## config.mk

```make
export PLATFORM = ihp-sg13g2
export DESIGN_NAME = instr_prefetch_buffer
export DESIGN_NICKNAME = d
export VERILOG_FILES = /design/src/rtl/ifb_pkg.sv /design/src/rtl/ifb_fifo.sv /design/src/rtl/instr_prefetch_buffer.sv
export SDC_FILE = /design/constraint.sdc
export NUM_CORES = 1
export LEC_CHECK = 0
export ABC_AREA = 1
export BUFFER_PORTS_ARGS = -buffer_cell sg13g2_buf_2
export CORE_ASPECT_RATIO = 2
export CORE_MARGIN = 22
export CORE_UTILIZATION = 64
export CTS_CLUSTER_SIZE = 5
export DETAILED_ROUTE_END_ITERATION = 10
export HOLD_SLACK_MARGIN = 0.12
export PLACE_DENSITY = 0.88
export REMOVE_ABC_BUFFERS = 1
export SLEW_MARGIN = 20
export SYNTH_ARGS = -nofsm -noshare
export SYNTH_HDL_FRONTEND = slang
export SYNTH_SLANG_ARGS = --single-unit
```

## constraint.sdc

```tcl
create_clock -name clk -period 4.51 [get_ports clk]
set_input_delay 0 -clock clk [delete_from_list [all_inputs] [get_ports clk]]
set_output_delay 0 -clock clk [all_outputs]
set_load 0.02 [all_outputs]
```

## src/rtl/ifb_pkg.sv

```systemverilog
// Shared types for the instruction prefetch buffer: fetch FSM states, reset vector
// and the {pc, instr} entry stored in the FIFO.
package ifb_pkg;

    typedef enum logic [1:0] {
        ST_IDLE = 2'd0,
        ST_REQ  = 2'd1,
        ST_DROP = 2'd2
    } ifb_state_e;

    localparam logic [31:0] IFB_RESET_PC = 32'h0040_0000;

    typedef struct packed {
        logic [31:0] pc;
        logic [31:0] instr;
    } ifb_entry_t;

endpackage

```

## src/rtl/ifb_fifo.sv

```systemverilog
// Fetch-entry FIFO: DEPTH entries (power of two), flush, occupancy count with one extra
// bit so full and empty are distinguishable; pointers wrap naturally modulo DEPTH.
module ifb_fifo
    import ifb_pkg::*;
#(
    parameter int DEPTH = 4
) (
    input  logic                     clk,
    input  logic                     reset_n,
    input  logic                     i_flush,
    input  logic                     i_push,
    input  ifb_entry_t               i_data,
    input  logic                     i_pop,
    output ifb_entry_t               o_head,
    output logic [$clog2(DEPTH):0]   o_count,
    output logic                     o_empty
);

    localparam int AW = $clog2(DEPTH);
    localparam logic [AW-1:0] PTR_ONE = AW'(1);
    localparam logic [AW:0]   CNT_ONE = (AW+1)'(1);

    ifb_entry_t      r_mem [DEPTH];
    logic [AW-1:0]   r_wr_ptr;
    logic [AW-1:0]   r_rd_ptr;
    logic [AW:0]     r_count;
    logic            w_full;
    logic            w_push;
    logic            w_pop;

    assign w_full  = (r_count == (AW+1)'(DEPTH));
    assign o_empty = (r_count == '0);
    assign o_count = r_count;
    assign o_head  = r_mem[r_rd_ptr];

    // A pop in the same cycle frees the slot, so a push into a full FIFO is accepted then.
    assign w_pop  = i_pop && !o_empty;
    assign w_push = i_push && (!w_full || w_pop);

    always_ff @(posedge clk or negedge reset_n) begin
        if (!reset_n) begin
            r_wr_ptr <= '0;
            r_rd_ptr <= '0;
            r_count  <= '0;
        end else if (i_flush) begin
            r_wr_ptr <= '0;
            r_rd_ptr <= '0;
            r_count  <= '0;
        end else begin
            if (w_push) r_wr_ptr <= r_wr_ptr + PTR_ONE;
            if (w_pop)  r_rd_ptr <= r_rd_ptr + PTR_ONE;
            case ({w_push, w_pop})
                2'b10:   r_count <= r_count + CNT_ONE;
                2'b01:   r_count <= r_count - CNT_ONE;
                default: r_count <= r_count;
            endcase
        end
    end

    always_ff @(posedge clk) begin
        if (w_push) r_mem[r_wr_ptr] <= i_data;
    end

endmodule

```

## src/rtl/instr_prefetch_buffer.sv

```systemverilog
// Sequential instruction fetcher with one outstanding imem request and a small FIFO.
// Optional IFB_BYPASS_EN: an ack into an empty FIFO is presented in the same cycle.
module instr_prefetch_buffer
    import ifb_pkg::*;
#(
    parameter int          DEPTH    = 4,
    parameter logic [31:0] RESET_PC = IFB_RESET_PC
) (
    input  logic        clk,
    input  logic        reset_n,
    input  logic        redirect,
    input  logic [31:0] redirect_pc,
    output logic        imem_req,
    output logic [31:0] imem_addr,
    input  logic        imem_ack,
    input  logic [31:0] imem_rdata,
    output logic        instr_valid,
    output logic [31:0] instr,
    output logic [31:0] instr_pc,
    input  logic        instr_ready
);

    localparam int CW = $clog2(DEPTH) + 1;

    ifb_state_e  r_state;
    ifb_state_e  w_state_nxt;
    logic [31:0] r_fetch_pc;
    logic [31:0] w_fetch_pc_nxt;
    logic [31:0] r_drop_addr;
    logic        w_ack_accept;
    logic        w_bypass;
    logic        w_fifo_push;
    logic        w_fifo_pop;
    logic        w_fifo_empty;
    logic [CW-1:0] w_count;
    ifb_entry_t  w_ack_entry;
    ifb_entry_t  w_head;
    ifb_entry_t  w_out;
    ifb_entry_t  r_last;

    always_ff @(posedge clk or negedge reset_n) begin
        if (!reset_n) begin
            r_state     <= ST_IDLE;
            r_fetch_pc  <= RESET_PC;
            r_drop_addr <= RESET_PC;
        end else begin
            r_state    <= w_state_nxt;
            r_fetch_pc <= w_fetch_pc_nxt;
            // Keep the orphaned request's address on the bus until its ack arrives.
            if (r_state == ST_REQ && w_state_nxt == ST_DROP)
                r_drop_addr <= r_fetch_pc;
        end
    end

    always_comb begin
        w_state_nxt    = r_state;
        w_fetch_pc_nxt = r_fetch_pc;
        w_ack_accept   = 1'b0;
        imem_req       = (r_state != ST_IDLE);
        imem_addr      = (r_state == ST_DROP) ? r_drop_addr : r_fetch_pc;
        case (r_state)
            ST_IDLE: begin
                if (redirect)
                    w_fetch_pc_nxt = redirect_pc;
                else if (w_count < CW'(DEPTH))
                    w_state_nxt = ST_REQ;
            end
            ST_REQ: begin
                if (redirect) begin
                    w_fetch_pc_nxt = redirect_pc;
                    w_state_nxt    = imem_ack ? ST_IDLE : ST_DROP;
                end else if (imem_ack) begin
                    w_ack_accept   = 1'b1;
                    w_fetch_pc_nxt = r_fetch_pc + 32'd4;
                    w_state_nxt    = ST_IDLE;
                end
            end
            ST_DROP: begin
                if (redirect) w_fetch_pc_nxt = redirect_pc;
                if (imem_ack) w_state_nxt = ST_IDLE;
            end
            default: w_state_nxt = ST_IDLE;
        endcase
    end

    assign w_ack_entry = {r_fetch_pc, imem_rdata};

`ifdef IFB_BYPASS_EN
    assign w_bypass = w_ack_accept && w_fifo_empty;
`else
    assign w_bypass = 1'b0;
`endif

    assign w_fifo_push = w_ack_accept && !(w_bypass && instr_ready);
    assign w_fifo_pop  = !w_fifo_empty && instr_ready && !redirect;

    ifb_fifo #(.DEPTH(DEPTH)) u_fifo (
        .clk     (clk),
        .reset_n (reset_n),
        .i_flush (redirect),
        .i_push  (w_fifo_push),
        .i_data  (w_ack_entry),
        .i_pop   (w_fifo_pop),
        .o_head  (w_head),
        .o_count (w_count),
        .o_empty (w_fifo_empty)
    );

    // With nothing to show, the head outputs keep the last value presented.
    assign w_out       = w_bypass ? w_ack_entry : (w_fifo_empty ? r_last : w_head);
    assign instr_valid = !w_fifo_empty || w_bypass;
    assign instr       = w_out.instr;
    assign instr_pc    = w_out.pc;

    always_ff @(posedge clk or negedge reset_n) begin
        if (!reset_n)
            r_last <= '0;
        else if (instr_valid)
            r_last <= w_out;
    end

endmodule

```

# ---- After elaboration in Yosys (flattened, before gate mapping)
# Memory sizes are Yosys's and may differ from the RTL's.
# Cells that the tools add are included.
dict set report classes {
  eq_ne 8
  muxes 23
  reduce_logical 18
  magnitude_cmp 1
  addsub 5
}
# operator count
set ops {}
lappend ops {{$mux 32} 4}
lappend ops {{$mux 64} 1}
lappend ops {{$pmux 32 s2} 1}
lappend ops {{$add 32x3->32 const B} 1}
lappend ops {{$mux 2} 9}
lappend ops {{$reduce_bool 2->1} 4}
lappend ops {{$eq 2x2->1 const B} 3}
lappend ops {{$pmux 2 s3} 1}
lappend ops {{$pmux 3 s2} 1}
lappend ops {{$logic_and 1x1->1} 5}
lappend ops {{$mux 1} 5}
lappend ops {{$add 2x1->2 const B} 2}
lappend ops {{$eq 2x1->1 const B} 2}
lappend ops {{$add 3x1->3 const B} 1}
lappend ops {{$eq 3x3->1 const B} 1}
lappend ops {{$logic_not 1->1} 3}
lappend ops {{$logic_not 3->1} 1}
lappend ops {{$lt 3x3->1 const B} 1}
lappend ops {{$mux 3} 1}
lappend ops {{$ne 3x3->1 const B} 1}
lappend ops {{$reduce_and 3->1} 1}
lappend ops {{$reduce_bool 3->1} 1}
lappend ops {{$sub 3x1->3 const B} 1}
lappend ops {{$logic_not 2->1} 1}
lappend ops {{other kinds (3)} 3}
dict set report totals {
  out_inout_bits 98
  reg_bits 137
  mem_count 1
  ramBits 256
  in_bits 69
  wordCells 64
}
# name depth width rd rd_clocked_by_memory_dff write_ports line
set memory_table {}
lappend memory_table {u_fifo.r_mem 4 64 1 0 1 ifb_fifo.sv:23} ;# ifb_entry_t r_mem [DEPTH];

# ---- Depth between registers and ports, before layout
# Gate-level depths: netlist of run 1.
dict set report depth {
  ltp_word 10
  ltp_mapped 18
  mapped_depth_nobuf 15
}

# ---- Hierarchy
# A second synthesis of run 1 with hierarchy kept.
dict set report unflattened {
  cells_unflattened 1965
  area_unflattened_um2 33683.5
}
# mod seq_area_each_um2 area_per_inst_um2 cells_per_inst n_inst
set by_module_without_submodules {}
lappend by_module_without_submodules {ifb_fifo 12884.1 21679.7 1312 1}
lappend by_module_without_submodules {instr_prefetch_buffer 6368.5 12003.8 653 1}

# ---- Worst setup path after synthesis of run 1
# OpenSTA, ideal clock, no wires.
dict set report synth_path {
  path_kind {register -> register}
  from {register r_fetch_pc[4]}
  to {register r_fetch_pc[30]}
  arrival_ps 1911
  stages_incl_launch_ff 17
  path_slack_ps 2472
  setup_time_ps 127
  synth_period_minus_slack_ps 2038
  cell_sequence {dfrbpq_1 -> inv_4 -> nor3_2 -> nand4_1 -> nor3_2 -> nand4_1 -> buf_4 -> nor3_2 -> nand4_1 -> buf_4 -> nor3_2 -> nand4_1 -> buf_4 -> nor3_2 -> xnor2_1 -> nor2_1 -> o21ai_1}
}
dict set report synth_via {
  elab_chain_cells 4
}
# item line
set synth_rtl {}
lappend synth_rtl {{start: declaration} instr_prefetch_buffer.sv:27} ;# logic [31:0] r_fetch_pc;
lappend synth_rtl {{start signal: assignment} instr_prefetch_buffer.sv:48} ;# r_fetch_pc <= w_fetch_pc_nxt;
lappend synth_rtl {{$add 32x3->32} instr_prefetch_buffer.sv:74} ;# w_fetch_pc_nxt = r_fetch_pc + 32'd4;
lappend synth_rtl {{$mux 32} instr_prefetch_buffer.sv:72} ;# end else if (imem_ack) begin
lappend synth_rtl {{$mux 32} instr_prefetch_buffer.sv:69} ;# if (redirect) begin
lappend synth_rtl {{$pmux 32 s2} instr_prefetch_buffer.sv:61} ;# case (r_state)
# Every way passes these cells. The select of a mux whose other input is x is not followed.
# A chain may end at the register's enable or synchronous reset.

# ---- Worst setup path after layout of run 1
dict set report layout_path {
  from {register r_fetch_pc[2]}
  to {register r_fetch_pc[31]}
}
# The elaborated chain is that of the path after synthesis.

==> results of run 1 <==
[layout by cell type, fill, tap and decap left out, types with 10 or more instances in the layout]
cell type      Yosys  routed
buf_2              1     168
dfrbpq_1         393     393
buf_1            155     228
nand2_1          327     327
dlygate4sd3_1      0      71
nand3_1           10      10
o21ai_1          541     541
a21o_1            18      18
mux2_1           128     128
a21oi_1          113     113
inv_1            148     148
buf_16             0      97
xnor2_1           12      12
tiehi              1     256
nor2_1           114     114
[cell usage after synthesis (all sizes together)]
cell | count | area share (%)
a21o | 18 | 0.68
a21oi | 113 | 3.1
a22oi | 6 | 0.19
and2 | 1 | 0.027
buf | 160 | 3.5
dfrbpq | 393 | 57
inv | 150 | 2.5
mux2 | 128 | 6.9
nand2 | 329 | 7.1
nand2b | 5 | 0.14
nand3 | 10 | 0.27
nand3b | 1 | 0.038
nand4 | 6 | 0.19
nor2 | 114 | 2.5
nor2b | 1 | 0.027
nor3 | 11 | 0.41
o21ai | 541 | 15
tiehi | 1 | 0.022
xnor2 | 12 | 0.52
[report_power, final]
part / internal, mW / switching (mW)
Sequential: 6.23 / 0.409
Combinational: 1.60 / 2.36
Clock: 3.11 / 1.26
Total: 10.9 / 4.03
[cell families (layout without fill, tap and decap cells)]
family                    after synthesis  after routing
other                                   1            256
and+or+nand+nor                       478            478
muxes                                 128            128
xor gates and xnor gates               12             12
AOI/OAI and AO/OA                     678            678
DFF                                   393            393
buffers and inverters                 310            715
[worst paths after layout]
check	slack, ns	startpoint	cells after the start	to
worst max-delay path	1.44	r_fetch_pc[2]$_DFFE_PN0P_	15	r_fetch_pc[31]$_DFFE_PN0P_
worst min-delay path	0.24	imem_ack	3	r_state[1]$_DFF_PN0_
worst max register to register	1.44	r_fetch_pc[2]$_DFFE_PN0P_	15	r_fetch_pc[31]$_DFFE_PN0P_
worst min register to register	0.29	u_fifo.r_mem[2][49]$_DFFE_PP_	2	u_fifo.r_mem[2][49]$_DFFE_PP_
max in group asynchronous	2.90	reset_n	7	r_fetch_pc[5]$_DFFE_PN0P_
min in group asynchronous	0.30	reset_n	2	r_last[0]$_DFFE_PN0N_
[per-stage QoR]
stage | power [mW] | worst slack, ns
5_1_grt | 15.5 | 1.17
6_report | 15.0 | 1.44
4_1_cts | 14.9 | 1.48
3_5_place_dp | 10.3 | 1.61
3_3_place_gp | 10.2 | 1.73
2_1_floorplan | 9.59 | -1.27
[routing by layer]
| metal | part of all wire, % | vias to the layer above |
|---|---|---|
| Metal5 | 0.075 | - |
| Metal4 | 8.7 | 8 |
| Metal3 | 36 | 1048 |
| Metal2 | 55 | 8146 |
| Metal1 | - | 8077 |
[layout make-up]
| class | count | area share [%] |
|---|---|---|
| Sequential cell | 393 | 44.8 |
| Tie cell | 256 | 4.32 |
| Clock buffer | 97 | 10.2 |
| Inverter | 150 | 1.92 |
| Timing Repair Buffer | 467 | 10.1 |
| Clock inverter | 1 | 0.0169 |
| Multi-Input combinational cell | 1296 | 28.6 |
[sequential cells by signal, indices dropped and copies added (netlist names)]
signal	flops
u_fifo.r_mem	256
r_last	64
r_drop_addr	32
r_fetch_pc	32
u_fifo.o_count	3
r_state	2
u_fifo.r_rd_ptr	2
u_fifo.r_wr_ptr	2
[critical path: cells and delay by family, from the launching register on]
family	cells	cell delay, ns
DFF	1	0.20
and+or+nand+nor	15	2.76
==> impl_metrics.csv, run 1 <==
group,metric,value,unit
run_status,outcome,"finished, violations left",
run_status,violations,"fanout limit",
power,max-vdd-ir-drop,4.19,mV
place,gp_congestion,0.536,
routing,ant_nets,0,
sta,drv_fanout,1,
clock_network,h-tree-depth,4,
routing,dr.pass1.iters,4,
yosys,synth_area_per_cell,16.8,um^2
grt,grt_overflow,0,
routing,wl_metal2,42.5,mm
sta,fmax,326,MHz
grt,grt_max_degree,17,
yosys,synth_compound_area_share,18.5,%
floorplanning,std_cell_rows,85,
routing,vias,17300,
routing,drt-total-wl,77.0,mm
grt,grt_pass1_wl,118,mm
place,dp_cells,2491,
sta,report.final.slew_viol_count,0,
grt,antenna_found_initial,0,
place,io_buffers,166,
routing,drt_iter0_markers,1309,
clock_network,cts.sinks,393,
critical_path,endpoint_kind,"flop",
grt,grtUsagemetal4,0.997,%
grt,grt-busiest-layer,"Metal2",
floorplanning,initial_core_util,64.6,%
grt,grtUsageTotal,13.3,%
yosys,ys_types,25,
critical_path,worstPathCellList,"nand2_2, nor3_2, nand4_1, nor3_2, nand4_1, nor3_2, nand4_1, nor3_2, nand4_1, nor3_2, nand2_2, nand2_1, nand3_1, nand2_1, nand2_1",
grt,grt_util_metal2,37.9,%
routing,wl_metal4,6.69,mm
layout,final_cell_count_no_fill,2660,
sta,setup_viol,0,
sta,layout_min_cycle_time,3.07,ns
clock_network,clkLatencyLatePin,0.32,ns
place,dpl_cell_area,37400,um^2
critical_path,cp_max_fo,5,
critical_path,critPathKind,"flop to flop",
layout,diodes,0,
floorplanning,tapCellCount,0,
run,drv_cap,0,
yosys,synthesis.area,33600,um^2
clock_network,clkTransAtPathRegs,0.02,ns
critical_path,worstSetupStartpointType,"flop",
layout,finish.utilization,82.7,%
sta,fin_tns_setup,0,ns
clock_network,ctsResizeCount,0,
sta,slew_headroom,82.2,%
yosys,ys_ff_latch,393,
yosys,ys_seq_area_share,57.3,%
grt,grt_use_metal3,16.5,%
sta,rsz0062_at_grt,"false",
critical_path,required,4.71,ns
yosys,synth_comb_area_leader,"compound AO/OA/AOI/OAI gates",
routing,post-route-drc-count,0,
yosys,synthXorXnorAreaFrac,0.519,%
yosys,yosys_warnings,1,
sta,tightest_slew,0.447,ns
critical_path,crit_arrival,3.27,ns
sta,finClkSkew,0.0115,ns
floorplanning,die-area,75800,um^2
critical_path,cp_common_cell,"nor3_2",
grt,grt_pass1_vias,16400,
sta,hold_viol,0,
sta,whs,0.238,ns
power,leakage,962,nW
layout,syn_to_final_growth,28.0,%
layout,multi_input_area,12300,um^2
floorplanning,die-height,368,um
routing,wl_per_cell,28.9,um
clock_network,clockBufferDepth,3,
sta,period_share,68.1,%
floorplanning,boundaryPins,167,
floorplanning,coreArea,52000,um^2
clock_network,cts_tree,"done",
clock_network,post_cts.repair.setup_buffers,0,
layout,nFillCells,1666,
yosys,synthCells,2000,
layout,layout-drive-gt1-share,10.3,%
clock_network,cts-hold-fix-buffers,71,
hold_path,holdCritPathClass,"primary input to flop",
clock_network,cts_buffers,96,
power,power_density,348,nW/um^2
floorplanning,die_width,206,um
clock_network,root_buffer,"buf_16",
layout,final_area,43000,um^2
place,hpwl,50.5,mm
layout,fin_nets,2729,
yosys,synth-simple-area-share,10.7,%
critical_path,crit_slowest_cell,"nand4_1",
routing,via_per_inst,6.50,
critical_path,max_stage_delay,0.35,ns
routing,dr_wl_metal3,27.7,mm
layout,seq_area,19300,um^2
yosys,synth_mux_area_share,6.91,%
Note: power is estimated with default switching activity, not from simulation.
==> run 2, diff against run 1 <==
Settings changed: ABC_AREA 1 to 0, CORE_UTILIZATION 64 to 54, PLACE_DENSITY 0.88 to 0.79.
Clock period 4.51 ns to 2.61 ns, I/O delays scaled along.
==> run 2 against run 1 <==
The run still ends with fanout limit unresolved. Combinational power is 29% lower. Clock power is 73% higher. Critical path type unchanged. Non-clock buffer count is 46 lower. Routed wire length is 13% lower. Flip-flop and latch count stayed put. Critical endpoint is now r_fetch_pc[30]$_DFFE_PN0P_. Cell area is 0.89% lower.
==> impl_metrics.csv, run 2 <==
group,metric,value,unit
grt,grt_max_degree,17,
layout,syn_to_final_growth,23.8,%
clock_network,clkTransAtPathRegs,0.02,ns
grt,grt_overflow,0,
routing,ant_nets,0,
layout,nFillCells,2645,
layout,largest-register,"u_fifo.r_mem",
floorplanning,tapCellCount,0,
layout,mostFrequentLayoutCells,"393 x dfrbpq_1, 354 x mux2_1, 256 x tiehi, 180 x buf_2, 168 x buf_1",
floorplanning,std_cell_rows,94,
yosys,ys_types,36,
yosys,synth_area_per_cell,24.1,um^2
layout,finish.utilization,67.3,%
clock_network,ctsResizeCount,0,
clock_network,cts_buffers,96,
layout,largest_register_ffs,256,
floorplanning,die-height,401,um
sta,layout_min_cycle_time,1.97,ns
layout,final_common_cell,"dfrbpq_1",
clock_network,clockBufferDepth,3,
routing,drt-total-wl,67.2,mm
layout,seq_area,19300,um^2
yosys,ys_top_cells_by_count,"393 x dfrbpq_1, 354 x mux2_1, 140 x o21ai_1",
routing,dr_wl_metal3,25.9,mm
critical_path,worstSetupStartpointType,"flop",
run,drv_cap,0,
layout,multi_input_area,12900,um^2
sta,hold_viol,0,
critical_path,required,2.81,ns
sta,drv_fanout,1,
routing,wl_per_cell,32.8,um
run_status,violations,"fanout limit",
floorplanning,boundaryPins,167,
yosys,synthesis.area,34400,um^2
grt,grt_pass1_wl,101,mm
floorplanning,die-area,89300,um^2
critical_path,cp_max_fo,8,
floorplanning,die_width,223,um
critical_path,crit_arrival,2.17,ns
yosys,ys_seq_area_share,55.9,%
layout,diodes,0,
yosys,ys_ff_latch,393,
routing,via_per_inst,6.34,
routing,dr.pass1.iters,7,
run_status,outcome,"finished, violations left",
place,gp_congestion,0.522,
critical_path,critPathKind,"flop to flop",
power,finalPower,20.7,mW
floorplanning,initial_core_util,54.4,%
sta,report.final.slew_viol_count,0,
yosys,synth_ff_type,"dfrbpq_1",
layout,layout-drive-gt1-share,14.4,%
layout,reg.largest.list,"u_fifo.r_mem x256, r_last x64",
yosys,synth_top_area_share,55.9,%
grt,antenna_found_initial,0,
routing,wl_metal4,2.46,mm
yosys,yosys_warnings,1,
power,power_density,487,nW/um^2
routing,post-route-drc-count,0,
place,io_buffers,166,
sta,period_share,75.5,%
place,hpwl,50.3,mm
clock_network,cts.sinks,393,
routing,vias,13000,
place,dp_cells,1882,
layout,fin_nets,2120,
clock_network,root_buffer,"buf_16",
sta,tightest_slew,0.546,ns
yosys,synth.most_common_cell,"dfrbpq_1",
sta,slew_headroom,78.2,%
yosys,synthCells,1431,
sta,setup_viol,0,
sta,fmax,508,MHz
grt,grt_pass1_vias,13500,
floorplanning,coreArea,63300,um^2
sta,rsz0062_at_grt,"false",
layout,final_cell_count_no_fill,2051,
routing,wl_metal2,38.8,mm
yosys,synthTopCellsByArea,"dfrbpq_1 56%, mux2_1 19%, mux4_1 7.1%, o21ai_1 3.7%, nand2_1 2.3%",
clock_network,clkLatencyLatePin,0.33,ns
power,leakage,1670,nW
routing,drt_iter0_markers,779,
power,max-vdd-ir-drop,4.78,mV
grt,grtUsageTotal,10.0,%
clock_network,h-tree-depth,4,
critical_path,endpoint_kind,"flop",
yosys,synth_top_area_cell,"dfrbpq_1",
sta,finClkSkew,0.00915,ns
clock_network,cts_tree,"done",
hold_path,holdCritPathClass,"primary input to flop",
run 2: per-layer routing:
layer | vias to the layer above | track usage (%) | part of all wire [%]
Metal5 | - | 0 | 0.0045
Metal3 | 336 | 13.5 | 39
Metal1 | 6515 | - | -
Metal2 | 6157 | 27.6 | 58
Metal4 | 2 | 0.423 | 3.7
run 2: kinds of logic after synthesis:
family | count (synthesis) | synth area share [%]
muxes | 418 | 25.7
DFF | 393 | 55.9
and+or+nand+nor | 255 | 6.68
buffers and inverters | 182 | 6.59
AOI/OAI and AO/OA | 179 | 4.92
xor gates and xnor gates | 3 | 0.126
other | 1 | 0.0211
run 2: worst max-delay path, stage by stage, from the launching register on:
cell and delay (ns):
dfrbpq_1 0.23, and3_1 0.23, nand4_1 0.33, buf_1 0.25, nor2_2 0.22, and3_1 0.18
nor3_2 0.03, dlygate4sd3_1 0.38
run 2: power by group:
| part | internal [mW] | switching [mW] |
|---|---|---|
| combinational | 1.48 | 1.34 |
| clock | 5.38 | 2.18 |
| sequential | 9.86 | 0.491 |
run 2: repair_timing:
item | in CTS | in global routing
setup buffers | 0 | 0
hold buffers | 71 | 0
endpoints found under the hold margin | 172 | 0
run 2: final timing paths:
kind	start	endpoint	slack, ns	depth (start not counted)
max reg2reg	r_fetch_pc[2]$_DFFE_PN0P_	r_fetch_pc[30]$_DFFE_PN0P_	0.64	7
min reg2reg	u_fifo.r_mem[1][50]$_DFFE_PP_	u_fifo.r_mem[1][50]$_DFFE_PP_	0.28	2
min in group asynchronous	reset_n	u_fifo.r_rd_ptr[0]$_DFFE_PN0P_	0.48	3
min	redirect_pc[1]	r_fetch_pc[1]$_DFFE_PN0P_	0.24	3
max	r_fetch_pc[2]$_DFFE_PN0P_	r_fetch_pc[30]$_DFFE_PN0P_	0.64	7
max in group asynchronous	reset_n	r_fetch_pc[21]$_DFFE_PN0P_	1.44	5
run 2: final cells by class:
type                       count  area share (%)
clock buffer                  97            10.3
clock inverter                 1          0.0170
inverter                      28           0.358
multi-input combinational    855            30.3
sequential                   393            45.2
tie                          256            4.36
timing repair buffer         421            9.48
run 2: stage by stage:
| stage | TNS (ns) | setup slack (ns) | hold slack [ns] | cell area (um^2) |
|---|---|---|---|---|
| 2_1_floorplan | -823.01 | -4.41 | 0.0527 | 34200 |
| 3_3_place_gp | 0 | 0.893 | 0.191 | 37000 |
| 3_5_place_dp | 0 | 0.857 | 0.194 | 37000 |
| 4_1_cts | 0 | 0.633 | 0.195 | 42600 |
| 5_1_grt | 0 | 0.533 | 0.207 | 42600 |
| 6_report | 0 | 0.640 | 0.244 | 42600 |
